==> src/rtl/elevator_pkg.sv <==
// Shared elevator definitions: car state codes, floor width and floor validity helper.
package elevator_pkg;

   localparam int NUM_FLOORS = 5;
   localparam int FLOOR_W    = 3;

   localparam logic [1:0] ST_IDLE = 2'd0;
   localparam logic [1:0] ST_DOOR = 2'd1;
   localparam logic [1:0] ST_UP   = 2'd2;
   localparam logic [1:0] ST_DOWN = 2'd3;

   // Floors are numbered 1..max_floor; 0 and anything above max_floor mean "no request".
   function automatic logic floor_valid(input logic [FLOOR_W-1:0] f, input int max_floor);
      return (f != '0) && (int'(f) <= max_floor);
   endfunction

endpackage

==> src/rtl/car_motion_fsm_cycle_timer.sv <==
// Loadable down-counter shared by the travel and door-dwell phases; holds at zero.
module cycle_timer #(
   parameter int TIMER_W = 27
) (
   input  logic               clk,
   input  logic               resetn,
   input  logic               load,
   input  logic [TIMER_W-1:0] load_val,
   input  logic               dec,
   output logic               zero
);

   logic [TIMER_W-1:0] count_q;
   logic [TIMER_W-1:0] count_d;

   always_comb begin
      count_d = count_q;
      if (load) begin
         count_d = load_val;
      end else if (dec && (count_q != '0)) begin
         count_d = count_q - 1'b1;
      end
   end

   always_ff @(posedge clk or negedge resetn) begin
      if (!resetn) begin
         count_q <= '0;
      end else begin
         count_q <= count_d;
      end
   end

   assign zero = (count_q == '0);

endmodule

==> src/rtl/car_motion_fsm.sv <==
// Elevator car motion and door controller: floor-to-floor travel, door dwell and arrival pulses.
module car_motion_fsm
   import elevator_pkg::*;
#(
   parameter int NUM_FLOORS    = 5,
   parameter int TRAVEL_CYCLES = 50000000,
   parameter int DOOR_CYCLES   = 100000000,
   parameter int TIMER_W       = 27
) (
   input  logic               clk,
   input  logic               resetn,
   input  logic               enable,
   input  logic [FLOOR_W-1:0] dest,
   input  logic               call_here,
   input  logic               door_hold,
   output logic [1:0]         state,
   output logic [FLOOR_W-1:0] location,
   output logic               door_open,
   output logic               arrive
);

   localparam logic [FLOOR_W-1:0] TOP_FLOOR   = FLOOR_W'(NUM_FLOORS);
   localparam logic [FLOOR_W-1:0] BOT_FLOOR   = FLOOR_W'(1);
   localparam logic [TIMER_W-1:0] TRAVEL_LOAD = TIMER_W'(TRAVEL_CYCLES - 1);
   localparam logic [TIMER_W-1:0] DOOR_LOAD   = TIMER_W'(DOOR_CYCLES - 1);

   logic [1:0]         state_q, state_d;
   logic [FLOOR_W-1:0] loc_q, loc_d;
   logic               door_q, door_d;
   logic               arrive_q, arrive_d;
   logic               tmr_load, tmr_dec, tmr_zero;
   logic [TIMER_W-1:0] tmr_val;
   logic [FLOOR_W-1:0] nl;
   logic               dest_ok;

   assign dest_ok = floor_valid(dest, NUM_FLOORS);

   always_comb begin
      state_d  = state_q;
      loc_d    = loc_q;
      arrive_d = 1'b0;
      tmr_load = 1'b0;
      tmr_dec  = 1'b0;
      tmr_val  = '0;
      nl       = loc_q;
      if (enable) begin
         case (state_q)
            ST_IDLE: begin
               if (call_here) begin
                  state_d  = ST_DOOR;
                  tmr_load = 1'b1;
                  tmr_val  = DOOR_LOAD;
               end else if (dest_ok && (dest > loc_q)) begin
                  state_d  = ST_UP;
                  tmr_load = 1'b1;
                  tmr_val  = TRAVEL_LOAD;
               end else if (dest_ok && (dest < loc_q)) begin
                  state_d  = ST_DOWN;
                  tmr_load = 1'b1;
                  tmr_val  = TRAVEL_LOAD;
               end
            end
            ST_UP, ST_DOWN: begin
               // Moving past an end floor is impossible by construction; park safely.
               if ((state_q == ST_UP && loc_q >= TOP_FLOOR) ||
                   (state_q == ST_DOWN && loc_q <= BOT_FLOOR)) begin
                  state_d = ST_IDLE;
               end else if (tmr_zero) begin
                  nl       = (state_q == ST_UP) ? loc_q + 1'b1 : loc_q - 1'b1;
                  loc_d    = nl;
                  arrive_d = 1'b1;
                  if (dest == nl) begin
                     state_d  = ST_DOOR;
                     tmr_load = 1'b1;
                     tmr_val  = DOOR_LOAD;
                  end else if (dest_ok && (((state_q == ST_UP) && (dest > nl) && (nl < TOP_FLOOR)) ||
                                           ((state_q == ST_DOWN) && (dest < nl) && (nl > BOT_FLOOR)))) begin
                     tmr_load = 1'b1;
                     tmr_val  = TRAVEL_LOAD;
                  end else begin
                     state_d = ST_IDLE;
                  end
               end else begin
                  tmr_dec = 1'b1;
               end
            end
            default: begin
               if (door_hold || call_here) begin
                  tmr_load = 1'b1;
                  tmr_val  = DOOR_LOAD;
               end else if (tmr_zero) begin
                  state_d = ST_IDLE;
               end else begin
                  tmr_dec = 1'b1;
               end
            end
         endcase
      end
      door_d = (state_d == ST_DOOR);
   end

   cycle_timer #(.TIMER_W(TIMER_W)) u_timer (
      .clk      (clk),
      .resetn   (resetn),
      .load     (tmr_load),
      .load_val (tmr_val),
      .dec      (tmr_dec),
      .zero     (tmr_zero)
   );

   always_ff @(posedge clk or negedge resetn) begin
      if (!resetn) begin
         state_q  <= ST_IDLE;
         loc_q    <= BOT_FLOOR;
         door_q   <= 1'b0;
         arrive_q <= 1'b0;
      end else begin
         state_q  <= state_d;
         loc_q    <= loc_d;
         door_q   <= door_d;
         arrive_q <= arrive_d;
      end
   end

   assign state     = state_q;
   assign location  = loc_q;
   assign door_open = door_q;
   assign arrive    = arrive_q;

endmodule

==> config.mk <==
export PLATFORM = ihp-sg13g2
export DESIGN_NAME = car_motion_fsm
export DESIGN_NICKNAME = d
export VERILOG_FILES = /design/src/rtl/elevator_pkg.sv /design/src/rtl/car_motion_fsm_cycle_timer.sv /design/src/rtl/car_motion_fsm.sv
export SDC_FILE = /design/constraint.sdc
export NUM_CORES = 1
export LEC_CHECK = 0
export CAP_MARGIN = 5
export CORE_MARGIN = 20
export CORE_UTILIZATION = 55
export DETAILED_ROUTE_END_ITERATION = 6
export DONT_BUFFER_PORTS = 1
export PLACE_DENSITY = 0.72
export SETUP_SLACK_MARGIN = 0.15
export SLEW_MARGIN = 25
export SYNTH_ARGS = -nofsm -noshare
export SYNTH_HDL_FRONTEND = slang
export SYNTH_HIERARCHICAL = 1
export SYNTH_SLANG_ARGS = --single-unit
==> constraint.sdc <==
create_clock -name clk -period 5.65 [get_ports clk]
set_input_delay 0.2825 -clock clk [delete_from_list [all_inputs] [get_ports clk]]
set_output_delay 0.2825 -clock clk [all_outputs]
set_load 0.01 [all_outputs]
==> metrics.cfg <==
[worst_setup_path]
cpLargestDelayFamily=buffers and inverters
critPathCaptureType=register
critPathRequiredTime_ns=5.74
cp_slowest_stage_delay_ns=0.32
start_kind=register
cp_max_fo=8
crit_path_start=location[1]
cpMostUsedCell=buf_1
cp_num_buf_inv=5
crit_type=register to register
crit_chain=buf_1 > xnor2_1 > xnor2_1 > nor3_1 > nor4_1 > nand4_1 > a221oi_1 > or2_1 > buf_1 > buf_1 > buf_1 > inv_1 > a22oi_1
r2r_start=location[1]
slowest_stage=a221oi_1
arrival_ns=2.52

[place]
dp_hpwl_um=4970
placedCellCount=288
gp_congestion=0.490
preCtsSetupSlack_ns=3.26
place_area_mm2=0.00420
port_buffers=0

[global_route]
antenna_found_initial=0
overflow=0
grt_max_degree=35
gr-usage-all-layers_pct=5.98
grt_pass1_vias=1841
grt_first_pass_wirelength_um=10900

[sta]
finalHoldViolCount=0
maxSlewViolCount=0
rsz0062_at_grt=false
min_period_ns=2.43
timing.fmax_mhz=412
timing.final.crit_share_pct=43.0
tns_ns=0
layout_setup_ws_ns=3.22
setup_viol=0
worstMarginPinSlew_ns=0.303
skew_ns=0.00607
drv_fanout=0
slew_headroom_pct=87.9

[floorplan]
die_y_um=128
die_w_um=128
initial_core_util_pct=58.3
rows=22
die_area_mm2=0.0164
ios=15
tap_cells=0
fp.coreArea_mm2=0.00730

[final_layout]
fin_nets=307
fin_cells=303
area_growth_pct=2.47
n_antenna_cell=0
drive_gt1_share_pct=5.94
fill_cells=410
stdcell_area_mm2=0.00437

[synthesis]
ys.flop_type=dfrbpq_1
avgSynthCellArea_um2=15.1
yosysTopAreaCell=dfrbpq_1
yosys-top-cells-area=dfrbpq_1 (39%), mux2_1 (5.1%), nand2_1 (4.9%), o21ai_1 (4.7%), xnor2_1 (4.4%)
ys_seq_area_share_pct=39.1
ys_ff_latch=34
yosysWarningCount=4
synth_top_area_share_pct=39.1
synth_cell_types=36
yosys.cell_count.top_type=dfrbpq_1
synthCells=282
yosys-top-cells-count=dfrbpq_1 (34), nand2_1 (29), o21ai_1 (22), inv_1 (20), nor2_1 (20)
syn_area_mm2=0.00426

[drt]
vias_per_cell=6.41
drc=0
drt_pass1_iterations=4
drt_iter0_drc=82
avgRoutedWirePerCell_um=22.0
finalWirelength_um=6650
vias=1941
drtAntennaViolNets=0

[power_and_ir_drop]
p_per_area_mw_per_mm2=124
p_leak_nw=200
peakVddDrop_v=0.00110

[clock_network]
cts_tree=built
cts_buffers=9
cts_max_path_buffers=2
path_clk_slew_ns=0.04
clock-sinks=34
ctsHoldBuffers=0
cts_max_level=3
clk_latency_ns=0.22
cts-resized-gates=0
cts_setup_buffers=0
cts-root-buf=buf_4

[run_status]
outcome=completed

[min_path]
holdCritPathClass=input pin to asynchronous set/reset pin

[run]
drv_cap=0

==> layout by cell type (no fill, tap or decap), drive strengths merged, types with 2 or more instances in the layout <==
| cell | Yosys | routed |
|---|---|---|
| nor3 | 11 | 11 |
| o21ai | 22 | 22 |
| nor2b | 9 | 9 |
| a221oi | 2 | 2 |
| mux2 | 14 | 14 |
| or4 | 3 | 3 |
| a21oi | 13 | 13 |
| nand3b | 5 | 5 |
| buf | 13 | 25 |
| and4 | 5 | 5 |
| or2 | 6 | 6 |
| nand2 | 29 | 29 |
| nor4 | 8 | 8 |
| nand3 | 9 | 9 |
| tielo | 1 | 4 |
| dfrbpq | 34 | 34 |
| nand4 | 6 | 6 |
| nor2 | 20 | 20 |
| nand2b | 8 | 8 |
| and2 | 3 | 3 |
| a22oi | 11 | 11 |
| xnor2 | 13 | 13 |
| and3 | 2 | 2 |
| xor2 | 13 | 13 |
| inv | 21 | 27 |
==> power by group <==
| part | internal, mW | switching (mW) |
|---|---|---|
| combinational | 0.0268 | 0.0272 |
| sequential | 0.351 | 0.0144 |
| clock | 0.0615 | 0.0596 |
==> stage by stage <==
step | total power [mW] | hold WS, ns | utilization [%]
floorplan | 0.410 | 0.289 | -
global placement | 0.421 | 0.315 | 57.6
detailed placement | 0.422 | 0.313 | 57.6
CTS | 0.545 | 0.158 | 59.8
global route | 0.565 | 0.136 | 59.8
finish | 0.541 | 0.156 | 59.8
==> worst register-to-register path: cells and delay by family (launching register included) <==
family          cells  stage delay, ns
flops               1            0.25
simple gates        4            0.60
compound gates      2            0.40
xor+xnor            2            0.29
buf+inv             5            0.76
==> routing by layer <==
layer   vias up  routed length [µm]  global-route usage, %
Metal4        0                 191                      0
Metal3       48                2980                   9.69
Metal5        -                   0                      0
Metal2      857                3480                   14.8
Metal1     1036                   -                      -
==> final timing paths <==
check                      slack (ns)  cells past startpoint                  end
min in group clk                 0.20                      2             state[0]
max in group asynchronous        5.46                      0  u_timer/count_q[23]
hold / removal                   0.16                      0             state[0]
setup / recovery                 3.22                     13  u_timer/count_q[13]
setup reg to reg                 3.22                     13  u_timer/count_q[13]
hold reg to reg                  0.32                      2  u_timer/count_q[13]
==> flip-flops by register name (all words and copies together), names as in the netlist <==
name and count:
state 2, u_timer/count_q 27, door_open 1, arrive 1
location 3
==> layout make-up <==
class / instances / area (µm²) / share of cell area, %
multi-input combinational: 213 / 2280 / 52.1
sequential: 34 / 1670 / 38.1
clock buffer: 9 / 131 / 2.99
timing repair buffer: 16 / 116 / 2.66
inverter: 21 / 116 / 2.66
clock inverter: 6 / 32.7 / 0.748
tie: 4 / 29.0 / 0.665
==> kinds of logic (layout without fill, tap and decap cells) <==
kind of cell | count (synthesis) | count (layout) | synth area share (%)
mux | 14 | 14 | 6.05
flops | 34 | 34 | 39.1
xor+xnor | 26 | 26 | 8.86
buf+inv | 34 | 52 | 7.32
simple gates | 124 | 124 | 27.3
compound gates | 49 | 49 | 11.2
other cells | 1 | 4 | 0.170
Power figures use the tool's default switching activity.
